### config.mk
export PLATFORM = ihp-sg13g2
export DESIGN_NAME = param_divider
export DESIGN_NICKNAME = d
export VERILOG_FILES = /design/src/rtl/param_divider.sv
export SDC_FILE = /design/constraint.sdc
export NUM_CORES = 1
export LEC_CHECK = 0
export BUFFER_PORTS_ARGS = -buffer_cell sg13g2_buf_2
export CAP_MARGIN = 20
export CORE_MARGIN = 20
export CORE_UTILIZATION = 31
export CTS_CLUSTER_DIAMETER = 60
export DETAILED_ROUTE_END_ITERATION = 6
export PLACE_DENSITY = 0.52
export SLEW_MARGIN = 30
export SYNTH_ARGS = -nofsm -noshare
export SYNTH_HDL_FRONTEND = slang
export SYNTH_SLANG_ARGS = --single-unit
export TNS_END_PERCENT = 50
### constraint.sdc
create_clock -name clk -period 1.9 [get_ports clk]
set_input_delay 0.095 -clock clk [delete_from_list [all_inputs] [get_ports clk]]
set_output_delay 0.095 -clock clk [all_outputs]
set_load 0.005 [all_outputs]
### src/rtl/param_divider.sv
// Sequential restoring divider: one quotient bit per cycle, signed or unsigned operands,
// with divide-by-zero and quotient-overflow detection against a narrower QW-bit result.
module param_divider #(
    parameter int DW = 10,
    parameter int VW = 5,
    parameter int QW = 6
) (
    input  logic          clk,
    input  logic          rst,
    input  logic          start,
    input  logic          finish,
    input  logic          sgn,
    input  logic [DW-1:0] AIN,
    input  logic [VW-1:0] DIN,
    output logic [QW-1:0] QUO,
    output logic [VW-1:0] REM,
    output logic          busy,
    output logic          done,
    output logic          divby0,
    output logic          overflow
);
    typedef enum logic [1:0] {IDLE, CHECK, RUN, DONE} state_t;

    localparam int CW = $clog2(DW + 1);
    localparam logic [DW:0] ULIM = (DW+1)'(1) << QW;
    localparam logic [DW:0] SLIM = (DW+1)'(1) << (QW - 1);

    state_t        state, state_nxt;
    logic [CW-1:0] cnt;
    logic [DW-1:0] a_cap;
    logic [VW-1:0] d_cap;
    logic          sgn_cap;
    logic [DW-1:0] q_work;
    logic [VW-1:0] r_work;
    logic [VW-1:0] d_mag;
    logic          neg_q, neg_r;

    logic [DW-1:0] a_mag_c;
    logic [VW-1:0] d_mag_c;
    logic [VW:0]   trial_sh;
    logic [VW-1:0] trial_diff;
    logic          trial_ge;
    logic [VW-1:0] r_step;
    logic [DW-1:0] q_step;
    logic          ovf_fin;

    function automatic logic ovf_check(input logic [DW-1:0] qm, input logic s, input logic nq);
        logic [DW:0] qx;
        qx = {1'b0, qm};
        if (!s)      return (qx >= ULIM);
        else if (nq) return (qx > SLIM);
        else         return (qx >= SLIM);
    endfunction

    function automatic logic [QW-1:0] quo_fix(input logic [DW-1:0] qm, input logic nq);
        logic signed [DW-1:0] qs;
        qs = nq ? -$signed(qm) : $signed(qm);
        return qs[QW-1:0];
    endfunction

    function automatic logic [VW-1:0] rem_fix(input logic [VW-1:0] rm, input logic nr);
        logic signed [VW-1:0] rs;
        rs = nr ? -$signed(rm) : $signed(rm);
        return rs;
    endfunction

    always_comb begin
        a_mag_c    = (sgn_cap && a_cap[DW-1]) ? -a_cap : a_cap;
        d_mag_c    = (sgn_cap && d_cap[VW-1]) ? -d_cap : d_cap;
        // The difference is only kept when it is below d_mag, so VW bits suffice.
        trial_sh   = {r_work, q_work[DW-1]};
        trial_ge   = (trial_sh >= {1'b0, d_mag});
        trial_diff = trial_sh[VW-1:0] - d_mag;
        r_step     = trial_ge ? trial_diff : trial_sh[VW-1:0];
        q_step     = {q_work[DW-2:0], trial_ge};
        ovf_fin    = ovf_check(q_step, sgn_cap, neg_q);
    end

    always_ff @(posedge clk or posedge rst) begin
        if (rst) state <= IDLE;
        else     state <= state_nxt;
    end

    always_comb begin
        state_nxt = state;
        unique case (state)
            IDLE:    if (start) state_nxt = CHECK;
            CHECK:   state_nxt = (d_cap == '0) ? DONE : RUN;
            RUN:     if (cnt <= CW'(1)) state_nxt = DONE;
            DONE:    if (finish) state_nxt = IDLE;
            default: state_nxt = IDLE;
        endcase
    end

    always_comb begin
        busy = (state == CHECK) || (state == RUN);
        done = (state == DONE);
    end

    // Operand capture and working registers carry no reset.
    always_ff @(posedge clk) begin
        unique case (state)
            IDLE: if (start) begin
                a_cap   <= AIN;
                d_cap   <= DIN;
                sgn_cap <= sgn;
            end
            CHECK: begin
                q_work <= a_mag_c;
                r_work <= '0;
                d_mag  <= d_mag_c;
                neg_q  <= sgn_cap & (a_cap[DW-1] ^ d_cap[VW-1]);
                neg_r  <= sgn_cap & a_cap[DW-1];
            end
            RUN: begin
                q_work <= q_step;
                r_work <= r_step;
            end
            default: ;
        endcase
    end

    always_ff @(posedge clk or posedge rst) begin
        if (rst) begin
            cnt      <= '0;
            QUO      <= '0;
            REM      <= '0;
            divby0   <= 1'b0;
            overflow <= 1'b0;
        end else begin
            unique case (state)
                CHECK: begin
                    if (d_cap == '0) begin
                        divby0   <= 1'b1;
                        overflow <= 1'b0;
                        QUO      <= '0;
                        REM      <= '0;
                    end else begin
                        cnt <= CW'(DW);
                    end
                end
                RUN: begin
                    cnt <= cnt - 1'b1;
                    if (cnt <= CW'(1)) begin
                        overflow <= ovf_fin;
                        QUO      <= ovf_fin ? '0 : quo_fix(q_step, neg_q);
                        REM      <= ovf_fin ? '0 : rem_fix(r_step, neg_r);
                    end
                end
                DONE: if (finish) begin
                    divby0   <= 1'b0;
                    overflow <= 1'b0;
                end
                default: ;
            endcase
        end
    end
endmodule

==> metrics.log, run 1 <==
INFO  metric power_report.internal_total = about 4.8 mW
INFO  metric skew = 0.00815 ns
INFO  metric clockRootBuffer = sg13g2_buf_8
INFO  metric global_route.peak_usage_layer = Metal2
INFO  metric port_buffers = 34
INFO  metric rsz0062_at_grt = false
INFO  metric final_hold_viol_count = 0
INFO  metric post_cts_resized = 0
INFO  metric ir_drop = ~33 mV
INFO  metric grt_antenna_before_repair = 0
INFO  metric cts_tree = done
INFO  metric worst-setup-path-type = reg -> reg
INFO  metric dr_total_vias = approximately 3000
INFO  metric post-place-ws = 0.342 ns
INFO  metric timing.critical_path.from_type = flop
INFO  metric switching_power = 2.14 mW
INFO  metric layout-area-overhead-vs-synth = 24.1%
INFO  metric global_route.usage.metal2 = 0.118
INFO  metric ctsHoldBuffers = 17
INFO  metric critPathCaptureType = flop
INFO  metric clkTransAtPathRegs = 0.03 ns
INFO  metric power-per-cell-area = 858 nW/µm²
INFO  metric ys_top_cells_by_area = sg13g2_dfrbpq_1 (43%), sg13g2_o21ai_1 (10%), sg13g2_nand2_1 (5.3%), sg13g2_mux2_1 (4.5%), sg13g2_xnor2_1 (3.6%)
INFO  metric synth-main-ff-cell = sg13g2_dfrbpq_1
INFO  metric drt_metal2_wl = roughly 6000 µm
INFO  metric pwr-share-seq = 0.399
INFO  metric core-area = 20100 µm²
INFO  metric post_drt_via_cell_ratio = roughly 5.5
INFO  metric wl_metal4 = 77 µm
INFO  metric postCtsSetupRepairBufs = 0
INFO  metric nWellTaps = 0
INFO  metric multiInputGateArea = 3240 µm²
INFO  metric cp_max_fo = 8
INFO  metric tritoncts.num_buffers = 17
INFO  metric drc_errors = 0
INFO  metric timing.final.crit_share = 0.823
INFO  metric setup_viol_count_final = 0
INFO  metric gr-usage-metal3 = 0.0876
INFO  metric grt_start_max_net_pins = 17
INFO  metric die_footprint = about 34000 µm²
INFO  metric drv_fanout = 1
INFO  metric hold_path.class = in -> reg
INFO  metric max_cap_violations = 0
INFO  metric synth.yosys.warnings = 1
INFO  metric num-nets-final = roughly 560
INFO  metric synth_top_cell_by_area = sg13g2_dfrbpq_1
INFO  metric post_synth_inst_count = 438
INFO  metric p_leak = roughly 800 nW
INFO  metric use_metal4 = 0
INFO  metric drt-initial-drc-count = 110
INFO  metric worst_slew_pin_slew = approximately 0.45 ns
INFO  metric power.combinational.fraction = 0.349
INFO  metric synth_cell_types = 36
INFO  metric clock_tree.htree_level_count = 4
INFO  metric numClockSinks = 57
INFO  metric timing.slew.headroom = 0.820
INFO  metric grt_first_pass_wirelength = ~20000 µm
INFO  metric routed_wire_length_per_instance = approximately 22 µm
INFO  metric commonest_cells_after_routing_fill_and_taps_aside = sg13g2_o21ai_1 (74), sg13g2_dfrbpq_1 (57), sg13g2_nand2_1 (47)
INFO  metric status = finished, violations left
INFO  metric first_global_vias = about 3200
INFO  metric sequential_cell_area = between 2000 and 3000 µm²
INFO  metric io_pins = 35
INFO  metric yosys_register_bits = 57
INFO  metric cts_max_path_buffers = 2
INFO  metric gp_congestion = ~0.49
INFO  metric worst_ep_arrival_time = 1.72 ns
INFO  metric fmax = 639 MHz
INFO  metric post-route-worst-setup-slack = ~0.34 ns
INFO  metric power_frac_clock = 0.252
INFO  metric drt-pass1-iter-count = 4
INFO  metric final-max-slew-violation-count = 0
INFO  metric failed_checks = max-fanout violations
INFO  metric drt.antenna.violating_nets = 0
INFO  metric place.detailed.hpwl = 9400 µm
INFO  metric initial_utilization = 0.321
INFO  metric drt_wl_total = roughly 12000 µm
INFO  metric seq_area_frac_synth = 0.432
INFO  metric worst_skew_pair.late_latency = 0.29 ns
INFO  metric die_height = 184 µm
INFO  metric gr-usage-all-layers = 0.0505
INFO  metric required_arrival_time_at_the_worst_endpoint = about 2.1 ns
INFO  metric syn-mean-instance-area = 14.8 µm²
INFO  metric antenna_cells_inserted = 0
INFO  metric fill_cells = ~1300
INFO  metric period_needed = between 1.5 and 2 ns
INFO  metric power_switching_share = 0.310
INFO  metric layout.cells.most_common = sg13g2_o21ai_1
INFO  metric setup_tns = 0 ns
INFO  metric fp.dieW = ~180 µm
INFO  metric routed-wl-metal3 = approximately 5900 µm
INFO  metric yosys.area.top_type_share = 0.432
INFO  metric drive_gt1_frac = 0.108
INFO  metric synth.cell_area = 6470 µm²
INFO  metric gr-total-overflow = 0
INFO  metric rows = 37
==> worst paths after layout <==
kind | from | to | slack [ns] | cells after the start
max | d_mag[0]$_DFFE_PP_ | REM[3]$_DFFE_PP0P_ | 0.34 | 9
min | start | state[0]$_DFFE_PP0P_ | 0.09 | 4
max reg2reg | d_mag[0]$_DFFE_PP_ | REM[3]$_DFFE_PP0P_ | 0.34 | 9
min reg2reg | REM[1]$_DFFE_PP0P_ | REM[1]$_DFFE_PP0P_ | 0.28 | 2
max in group asynchronous | rst | REM[4]$_DFFE_PP0P_ | 1.49 | 3
min in group asynchronous | rst | overflow$_DFFE_PP0P_ | 0.12 | 2
==> state kept, by name, summed over array words and instances (netlist names), 4 cells and up <==
signal and cells:
r_work 5, d_mag 5, q_work 10, REM 5, a_cap 10, cnt 4, QUO 6, d_cap 5
==> layer usage <==
metal	vias to the layer above	part of all wire
Metal5	-	0
Metal1	1704	-
Metal4	0	0.0064
Metal3	22	0.50
Metal2	1307	0.50
==> layout make-up <==
cell class / count / area share
Inverter: 22 / 0.0149
Clock buffer: 17 / 0.0933
Timing Repair Buffer: 81 / 0.101
Clock inverter: 7 / 0.00474
Sequential cell: 57 / 0.348
Tie cell: 38 / 0.0343
Multi-Input combinational cell: 325 / 0.404
==> synthesized netlist by cell type, types with 2 or more instances <==
master           number
sg13g2_nand2b_1      23
sg13g2_nor2b_1       11
sg13g2_nand3b_1       2
sg13g2_nor2_1        22
sg13g2_and3_1         3
sg13g2_xor2_1        12
sg13g2_inv_1         22
sg13g2_nand2_1       47
sg13g2_mux2_1        16
sg13g2_a221oi_1       5
sg13g2_nor3_1        11
sg13g2_buf_1         27
sg13g2_a21oi_1       19
sg13g2_xnor2_1       16
sg13g2_or2_1         14
sg13g2_buf_2          3
sg13g2_a21o_1         3
sg13g2_dfrbpq_1      57
sg13g2_nand3_1       16
sg13g2_or3_1          3
sg13g2_and2_1         6
sg13g2_a22oi_1        8
sg13g2_nand4_1        4
sg13g2_nor4_1         3
sg13g2_o21ai_1       74
==> stage by stage <==
step	std cells	util	hold slack (ns)	total power, mW	instance area (µm²)
3_3_place_gp	506	0.346	0.253	5.13	6970
4_1_cts	547	0.399	0.0816	6.95	8030
6_report	547	0.399	0.0935	6.89	8030
5_1_grt	547	0.399	0.0829	7.37	8030
3_5_place_dp	506	0.346	0.248	5.16	6970
2_1_floorplan	475	-	0.168	4.57	6740
==> critical path, cell delays in order (launching register included) <==
cell and delay (ns):
sg13g2_dfrbpq_1 0.23, sg13g2_nand2b_2 0.12, sg13g2_buf_1 0.12, sg13g2_nor3_1 0.16
sg13g2_nor3_1 0.14, sg13g2_nor2_2 0.09, sg13g2_a21oi_1 0.10, sg13g2_or3_1 0.19
sg13g2_buf_1 0.15, sg13g2_o21ai_1 0.12
==> power groups by stage <==
stage	Sequential [mW]	Clock (mW)	Combinational, mW
global placement	2.76	0	2.37
global route	2.82	1.84	2.71
finish	2.75	1.74	2.40
CTS	2.76	1.78	2.42
floorplan	2.58	0	1.99
detailed placement	2.77	0	2.38
==> logic make-up after synthesis <==
group | count (synthesis) | synth area share
simple gates | 171 | 0.231
compound gates | 110 | 0.163
flops | 57 | 0.432
buf+inv | 55 | 0.0659
xor+xnor | 28 | 0.0628
mux | 16 | 0.0449
other cells | 1 | 0.00112
(Power assumes the default switching activity.)
==> inputs of run 2 (changes only) <==
--- a/config.mk
+++ b/config.mk
@@ -5,13 +5,14 @@
 export SDC_FILE = /design/constraint.sdc
 export NUM_CORES = 1
 export LEC_CHECK = 0
+export ABC_AREA = 1
 export BUFFER_PORTS_ARGS = -buffer_cell sg13g2_buf_2
 export CAP_MARGIN = 20
 export CORE_MARGIN = 20
 export CORE_UTILIZATION = 31
 export CTS_CLUSTER_DIAMETER = 60
 export DETAILED_ROUTE_END_ITERATION = 6
-export PLACE_DENSITY = 0.52
+export PLACE_DENSITY = 0.53
 export SLEW_MARGIN = 30
 export SYNTH_ARGS = -nofsm -noshare
 export SYNTH_HDL_FRONTEND = slang
==> constraint.sdc (replaced) <==
create_clock -name clk -period 1.6 [get_ports clk]
set_input_delay 0.08 -clock clk [delete_from_list [all_inputs] [get_ports clk]]
set_output_delay 0.08 -clock clk [all_outputs]
set_load 0.005 [all_outputs]
==> metrics.log, run 2 <==
INFO  metric launching_point_of_the_worst_reg2reg_path = r_work[1]$_SDFFCE_PN0P_
INFO  metric port_buffers = 34
INFO  metric nWellTaps = 0
INFO  metric routed_wire_length_per_instance = approximately 19 µm
INFO  metric critPathCaptureType = flop
INFO  metric grt_first_pass_wirelength = roughly 14000 µm
INFO  metric drv_fanout = 1
INFO  metric grt_start_max_net_pins = 17
INFO  metric tritoncts.num_buffers = 17
INFO  metric fp.dieW = ~170 µm
INFO  metric gp_congestion = just under 0.5
INFO  metric worst_skew_pair.late_latency = roughly 0.33 ns
INFO  metric core-area = ~17000 µm²
INFO  metric synth_cell_types = 28
INFO  metric required_arrival_time_at_the_worst_endpoint = about 1.8 ns
INFO  metric drt-pass1-iter-count = 4
INFO  metric hold_path.class = in -> reg
INFO  metric setup_tns = 0 ns
INFO  metric clkTransAtPathRegs = around 0.030 ns
INFO  metric numClockSinks = 57
INFO  metric worst-setup-path-type = reg -> reg
INFO  metric skew = ~0.0054 ns
INFO  metric post_layout_total_power = about 6.5 mW
INFO  metric yosys.area.top_type_share = 0.518
INFO  metric rows = 34
INFO  metric initial_utilization = 0.319
INFO  metric status = finished, violations left
INFO  metric timing.final.crit_share = 0.932
INFO  metric synth.mux.area_fraction = 0.0236
INFO  metric commonest_cells_after_routing_fill_and_taps_aside = sg13g2_dfrbpq_1 (53), sg13g2_inv_1 (51), sg13g2_nand2_1 (44)
INFO  metric synth-compound-area-share = 0.129
INFO  metric setup_viol_count_final = 0
INFO  metric grt_antenna_before_repair = 0
INFO  metric commonest_cells_post_synth = sg13g2_dfrbpq_1 (57), sg13g2_inv_1 (44), sg13g2_nand2_1 (44), sg13g2_nor2_1 (38), sg13g2_o21ai_1 (35)
INFO  metric worst_ep_arrival_time = roughly 1.7 ns
INFO  metric first_global_vias = ~2500
INFO  metric fill_cells = between 1000 and 1500
INFO  metric timing.critical_path.from_type = flop
INFO  metric post_synth_inst_count = ~340
INFO  metric drive_gt1_frac = 0.159
INFO  metric power-per-cell-area = between 900 and 1000 nW/µm²
INFO  metric worst_setup_path_startpoint = r_work[1]$_SDFFCE_PN0P_
INFO  metric synth_xor_xnor_area_share = 0.0647
INFO  metric antenna_cells_inserted = 0
INFO  metric post-place-ws = approximately 0.033 ns
INFO  metric ys_top_cells_by_area = sg13g2_dfrbpq_1 (52%), sg13g2_nand2_1 (5.9%), sg13g2_o21ai_1 (5.9%), sg13g2_nor2_1 (5.1%), sg13g2_xnor2_1 (4.9%)
INFO  metric cp.buffers_inverters = 1
INFO  metric multiInputGateArea = approximately 2200 µm²
INFO  metric drc_errors = 0
INFO  metric synth.yosys.warnings = 1
INFO  metric period_needed = about 1.5 ns
INFO  metric p_leak = 662 nW
INFO  metric gr-usage-all-layers = 0.0445
INFO  metric synthMostInstantiatedCell = sg13g2_dfrbpq_1
INFO  metric dpl.cell_count = 430
INFO  metric critical-path-max-stage-delay = ~0.20 ns
INFO  metric layout-area-overhead-vs-synth = 26.9%
INFO  metric die_footprint = a little under 30000 µm²
INFO  metric die_height = approximately 170 µm
INFO  metric drt_wl_total = between 9000 and 10000 µm
INFO  metric crit_slowest_cell = sg13g2_dfrbpq_2
INFO  metric seq_area_frac_synth = 0.518
INFO  metric sequential_cell_area = approximately 2800 µm²
INFO  metric fmax = around 670 MHz
INFO  metric drt-initial-drc-count = 80
INFO  metric post_drt_via_cell_ratio = approximately 5.0
INFO  metric dominant_combinational_cell_family_by_area_after_synthesis = simple AND/OR/NAND/NOR gates
INFO  metric worst_slew_pin_slew = about 0.27 ns
INFO  metric clock_tree.htree_level_count = 4
INFO  metric clockRootBuffer = sg13g2_buf_4
INFO  metric cts_max_path_buffers = 2
INFO  metric num-nets-final = approximately 490
INFO  metric timing.slew.headroom = 0.893
INFO  metric post-route-worst-setup-slack = ~0.11 ns
INFO  metric crit_path_cell_trace = xnor2_1 > nor2b_2 > nor2b_2 > nand2_2 > nand3_1 > nand2_2 > nor3_2 > nand4_1 > nand2b_1 > nand2_2 > nor2b_2 > buf_1 > nand2_1 > o21ai_1
INFO  metric final_hold_viol_count = 0
INFO  metric synthSimpleGateAreaFrac = 0.197
INFO  metric place.detailed.hpwl = about 7000 µm
INFO  metric hold_start = start
INFO  metric biggestRegsByFlops = a_cap x10, q_work x10, QUO x6
INFO  metric cts_tree = done
INFO  metric gr-total-overflow = 0
INFO  metric failed_checks = max-fanout violations
INFO  metric layout.cells.most_common = sg13g2_dfrbpq_1
INFO  metric drt.antenna.violating_nets = 0
INFO  metric fin_cells = about 480
INFO  metric io_pins = 35
INFO  metric synth.cell_area = 5390 µm²
INFO  metric dr_total_vias = ~2400
INFO  metric syn-mean-instance-area = about 16 µm²
INFO  metric cp_max_fo = 4
INFO  metric yosys_register_bits = 57
INFO  metric critical-path-top-delay-family = simple AND/OR/NAND/NOR gates
INFO  metric max_cap_violations = 0
INFO  metric synth_top_cell_by_area = sg13g2_dfrbpq_1
INFO  metric ir_drop = a little over 8 mV
INFO  metric final-max-slew-violation-count = 0
INFO  metric synth-main-ff-cell = sg13g2_dfrbpq_1
## run 2: area by class of cell
type	count	share of cell area
Sequential cell	57	0.409
Multi-Input combinational cell	232	0.327
Timing Repair Buffer	81	0.122
Clock buffer	17	0.0573
Tie cell	38	0.0403
Inverter	46	0.0382
Clock inverter	7	0.00557
## run 2: cell families (layout without fill, tap and decap cells)
| kind of cell | count (synthesis) | after routing |
|---|---|---|
| AND/OR/NAND/NOR | 128 | 128 |
| AO/OA/AOI/OAI | 73 | 73 |
| flip-flops | 57 | 57 |
| buffers and inverters | 54 | 151 |
| XOR/XNOR | 24 | 24 |
| multiplexers | 7 | 7 |
| other | 1 | 38 |
## run 2: tightest hold or removal path, delay by kind of cell
| kind | cells | cell delay [ns] |
|---|---|---|
| AO/OA/AOI/OAI | 2 | 0.18 |
| buffers and inverters | 1 | 0.07 |
## run 2: worst paths after layout
kind	cells past startpoint	to	slack, ns
worst min register to register	2	QUO[0]$_DFFE_PP0P_	0.29
worst max-delay path	14	QUO[4]$_DFFE_PP0P_	0.11
worst min-delay path	3	state[0]$_DFFE_PP0P_	0.03
max in group asynchronous	3	REM[0]$_DFFE_PP0P_	1.24
min in group asynchronous	2	QUO[3]$_DFFE_PP0P_	0.08
worst max register to register	14	QUO[4]$_DFFE_PP0P_	0.11
## run 2: stage by stage
| stage | util | hold slack, ns | instance area [µm²] |
|---|---|---|---|
| floorplan | - | 0.194 | 5660 |
| global placement | 0.358 | 0.259 | 6060 |
| detailed placement | 0.358 | 0.258 | 6060 |
| CTS | 0.400 | 0.0209 | 6770 |
| global route | 0.405 | 0.0155 | 6840 |
| finish | 0.405 | 0.0291 | 6840 |
## run 2: layer usage
metal	global-route usage	vias up	wire [µm]
Metal1	-	1386	-
Metal2	0.106	1002	4740
Metal3	0.0752	20	4220
Metal5	0	-	3
Metal4	0	2	109
## run 2: report_power, final
| part | internal, mW | switching (mW) |
|---|---|---|
| logic | 0.998 | 1.16 |
| clock network | 0.765 | 0.427 |
| registers | 2.81 | 0.328 |
## run 2: timing repair
action	CTS	global route
endpoints found under the setup margin	0	8
hold buffers	17	0
endpoints found under the hold margin	19	0
resized for setup	0	6
setup buffers	0	7
==> inputs of run 3 (changes only) <==
--- a/config.mk
+++ b/config.mk
@@ -10,7 +10,6 @@
 export CAP_MARGIN = 20
 export CORE_MARGIN = 20
 export CORE_UTILIZATION = 31
-export CTS_CLUSTER_DIAMETER = 60
 export DETAILED_ROUTE_END_ITERATION = 6
 export PLACE_DENSITY = 0.53
 export SLEW_MARGIN = 30
==> constraint.sdc (replaced) <==
create_clock -name clk -period 1.6 [get_ports clk]
set_input_delay 0 -clock clk [delete_from_list [all_inputs] [get_ports clk]]
set_output_delay 0 -clock clk [all_outputs]
set_load 0.005 [all_outputs]
==> metrics.log, run 3 (synthesis results as in run 2) <==
INFO  metric cp_max_fo = 8
INFO  metric final_hold_viol_count = 1
INFO  metric setup_tns = 0 ns
INFO  metric drt-initial-drc-count = 108
INFO  metric clock_tree.htree_level_count = 4
INFO  metric dr_total_vias = 2435
INFO  metric drc_errors = 0
INFO  metric power_switching_share = 0.295
INFO  metric io_pins = 35
INFO  metric reg2regPathDepth = 14
INFO  metric timing.final.crit_share = 0.937
INFO  metric timing.critical_path.from_type = flop
INFO  metric cts_tree = done
INFO  metric rows = 34
INFO  metric fp.dieW = around 170 µm
INFO  metric power_frac_clock = 0.184
INFO  metric routed_wire_length_per_instance = 18.8 µm
INFO  metric max_cap_violations = 0
INFO  metric area_post_placement = between 6000 and 7000 µm²
INFO  metric global_route.peak_usage_layer = Metal2
INFO  metric gp_congestion = slightly below 0.5
INFO  metric p_leak = ~660 nW
INFO  metric critPathCaptureType = flop
INFO  metric die_height = 172 µm
INFO  metric numClockSinks = 57
INFO  metric fmax = between 600 and 700 MHz
INFO  metric critical-path-top-delay-family = simple AND/OR/NAND/NOR gates
INFO  metric dpl.cell_count = between 400 and 500
INFO  metric worst_skew_pair.late_latency = 0.33 ns
INFO  metric ir_drop = 32.5 mV
INFO  metric pwr-share-seq = 0.485
INFO  metric setup_viol_count_final = 0
INFO  metric first_global_vias = around 2600
INFO  metric worst-setup-path-type = reg -> reg
INFO  metric drt-pass1-iter-count = 7
INFO  metric fin_cells = approximately 480
INFO  metric grt_start_max_net_pins = 17
INFO  metric layout-area-overhead-vs-synth = 26.9%
INFO  metric timing.slew.headroom = 0.889
INFO  metric cts_max_path_buffers = 2
INFO  metric crit_path_cell_trace = xnor2_1 > nor2b_2 > nor2b_2 > nand2_2 > nand3_1 > nand2_2 > buf_4 > nand2b_1 > nand2_1 > nand3_1 > nand2_2 > xor2_1 > nand2_1 > nand2_1
INFO  metric r2r-end = REM[3]$_DFFE_PP0P_
INFO  metric switching_power = around 1.9 mW
INFO  metric core-area = ~17000 µm²
INFO  metric final-max-slew-violation-count = 0
INFO  metric reg2reg_setup_slack = 0.10 ns
INFO  metric drive_gt1_frac = 0.159
INFO  metric grt_first_pass_wirelength = approximately 15000 µm
INFO  metric post_layout_total_power = roughly 6.5 mW
INFO  metric skew = 0.00406 ns
INFO  metric post_drt_via_cell_ratio = between 5 and 6
INFO  metric gr-total-overflow = 0
INFO  metric clkTransAtPathRegs = approximately 0.03 ns
INFO  metric required_arrival_time_at_the_worst_endpoint = around 1.8 ns
INFO  metric worst_ep_arrival_time = about 1.7 ns
INFO  metric port_buffers = 34
INFO  metric power-per-cell-area = approximately 940 nW/µm²
INFO  metric place.detailed.hpwl = 6990 µm
INFO  metric drt_wl_total = 9000 µm
INFO  metric finalHoldWorstSlack = -0.000332 ns
INFO  metric launching_point_of_the_worst_reg2reg_path = r_work[1]$_SDFFCE_PN0P_
INFO  metric use_metal4 = 0
INFO  metric final_util = 0.405
INFO  metric hold_path.class = in -> async
INFO  metric nWellTaps = 0
INFO  metric die_footprint = slightly below 30000 µm²
INFO  metric status = finished, violations left
INFO  metric biggestRegsByFlops = a_cap x10, q_work x10, QUO x6
INFO  metric clockRootBuffer = sg13g2_buf_4
INFO  metric gr-usage-all-layers = 0.0445
INFO  metric grt_antenna_before_repair = 0
INFO  metric failed_checks = negative hold slack, max-fanout violations
INFO  metric period_needed = roughly 1.5 ns
INFO  metric num-nets-final = 493
INFO  metric drt.antenna.violating_nets = 0
INFO  metric gr-usage-metal3 = 0.0779
INFO  metric global_route.usage.metal2 = 0.102
INFO  metric power_report.internal_total = ~4.5 mW
INFO  metric antenna_cells_inserted = 0
INFO  metric tritoncts.num_buffers = 17
INFO  metric commonest_cells_after_routing_fill_and_taps_aside = sg13g2_dfrbpq_1 (55), sg13g2_inv_1 (51), sg13g2_nand2_1 (44)
INFO  metric power.combinational.fraction = 0.331
INFO  metric initial_utilization = 0.319
INFO  metric critical-path-max-stage-delay = 0.22 ns
INFO  metric layout.cells.most_common = sg13g2_dfrbpq_1
INFO  metric final_design_area_no_fill = just under 7000 µm²
INFO  metric cp.buffers_inverters = 1
INFO  metric worst_slew_pin_slew = about 0.28 ns
INFO  metric drv_fanout = 1
INFO  metric crit_slowest_cell = sg13g2_dfrbpq_1
[run 3: worst max path at each step]
stage | startpoint | to | slack, ns | depth (start not counted)
2_1_floorplan | q_work[9]$_DFFE_PP_ | QUO[4]$_DFFE_PP0P_ | 0.24 | 16
6_report | r_work[1]$_SDFFCE_PN0P_ | REM[3]$_DFFE_PP0P_ | 0.10 | 14
3_5_place_dp | r_work[1]$_SDFFCE_PN0P_ | REM[3]$_DFFE_PP0P_ | 0.05 | 14
3_3_place_gp | q_work[9]$_DFFE_PP_ | REM[4]$_DFFE_PP0P_ | 0.09 | 14
4_1_cts | r_work[1]$_SDFFCE_PN0P_ | REM[3]$_DFFE_PP0P_ | 0.03 | 14
5_1_grt | r_work[1]$_SDFFCE_PN0P_ | REM[1]$_DFFE_PP0P_ | -0.02 | 15
[run 3: final cells by class]
| cell class | instances | area [µm²] |
|---|---|---|
| clock inverter | 7 | 38.1 |
| tie | 38 | 276 |
| multi-input combinational | 232 | 2240 |
| sequential | 57 | 2800 |
| inverter | 46 | 261 |
| clock buffer | 17 | 392 |
| timing repair buffer | 81 | 840 |
| fill | 1089 | 10100 |
[run 3: layer usage]
metal,wire length (µm),share of wire
Metal2,4510,0.50
Metal3,4340,0.48
Metal4,140,0.016
Metal5,0,0
[run 3: per-stage QoR]
| stage | setup slack, ns | hold slack [ns] |
|---|---|---|
| 2_1_floorplan | 0.236 | 0.114 |
| 3_3_place_gp | 0.0872 | 0.177 |
| 3_5_place_dp | 0.0476 | 0.178 |
| 4_1_cts | 0.0347 | 0.00603 |
| 5_1_grt | -0.0170 | 0.00189 |
| 6_report | 0.101 | -0.000332 |
[run 3: timing repair]
| item | CTS | global route |
|---|---|---|
| resized for setup | 0 | 3 |
| endpoints found under the setup margin | 0 | 8 |
| hold endpoints to repair | 19 | 0 |
| hold buffers | 18 | 0 |
| setup buffers | 0 | 7 |
[run 3: power by group through the flow]
stage / clock, mW / sequential [mW] / combinational, mW
finish: 1.19 / 3.13 / 2.14
global placement: 0 / 3.15 / 2.06
global route: 1.29 / 3.20 / 2.41
CTS: 1.22 / 3.14 / 2.13
floorplan: 0 / 3.06 / 1.58
detailed placement: 0 / 3.15 / 2.08
[run 3: worst register-to-register path: cells and delay by family (launching register included)]
kind                      cells  stage delay [ns]
and+or+nand+nor              11             0.83
DFF                           1             0.22
buffers and inverters         1             0.12
xor gates and xnor gates      2             0.22
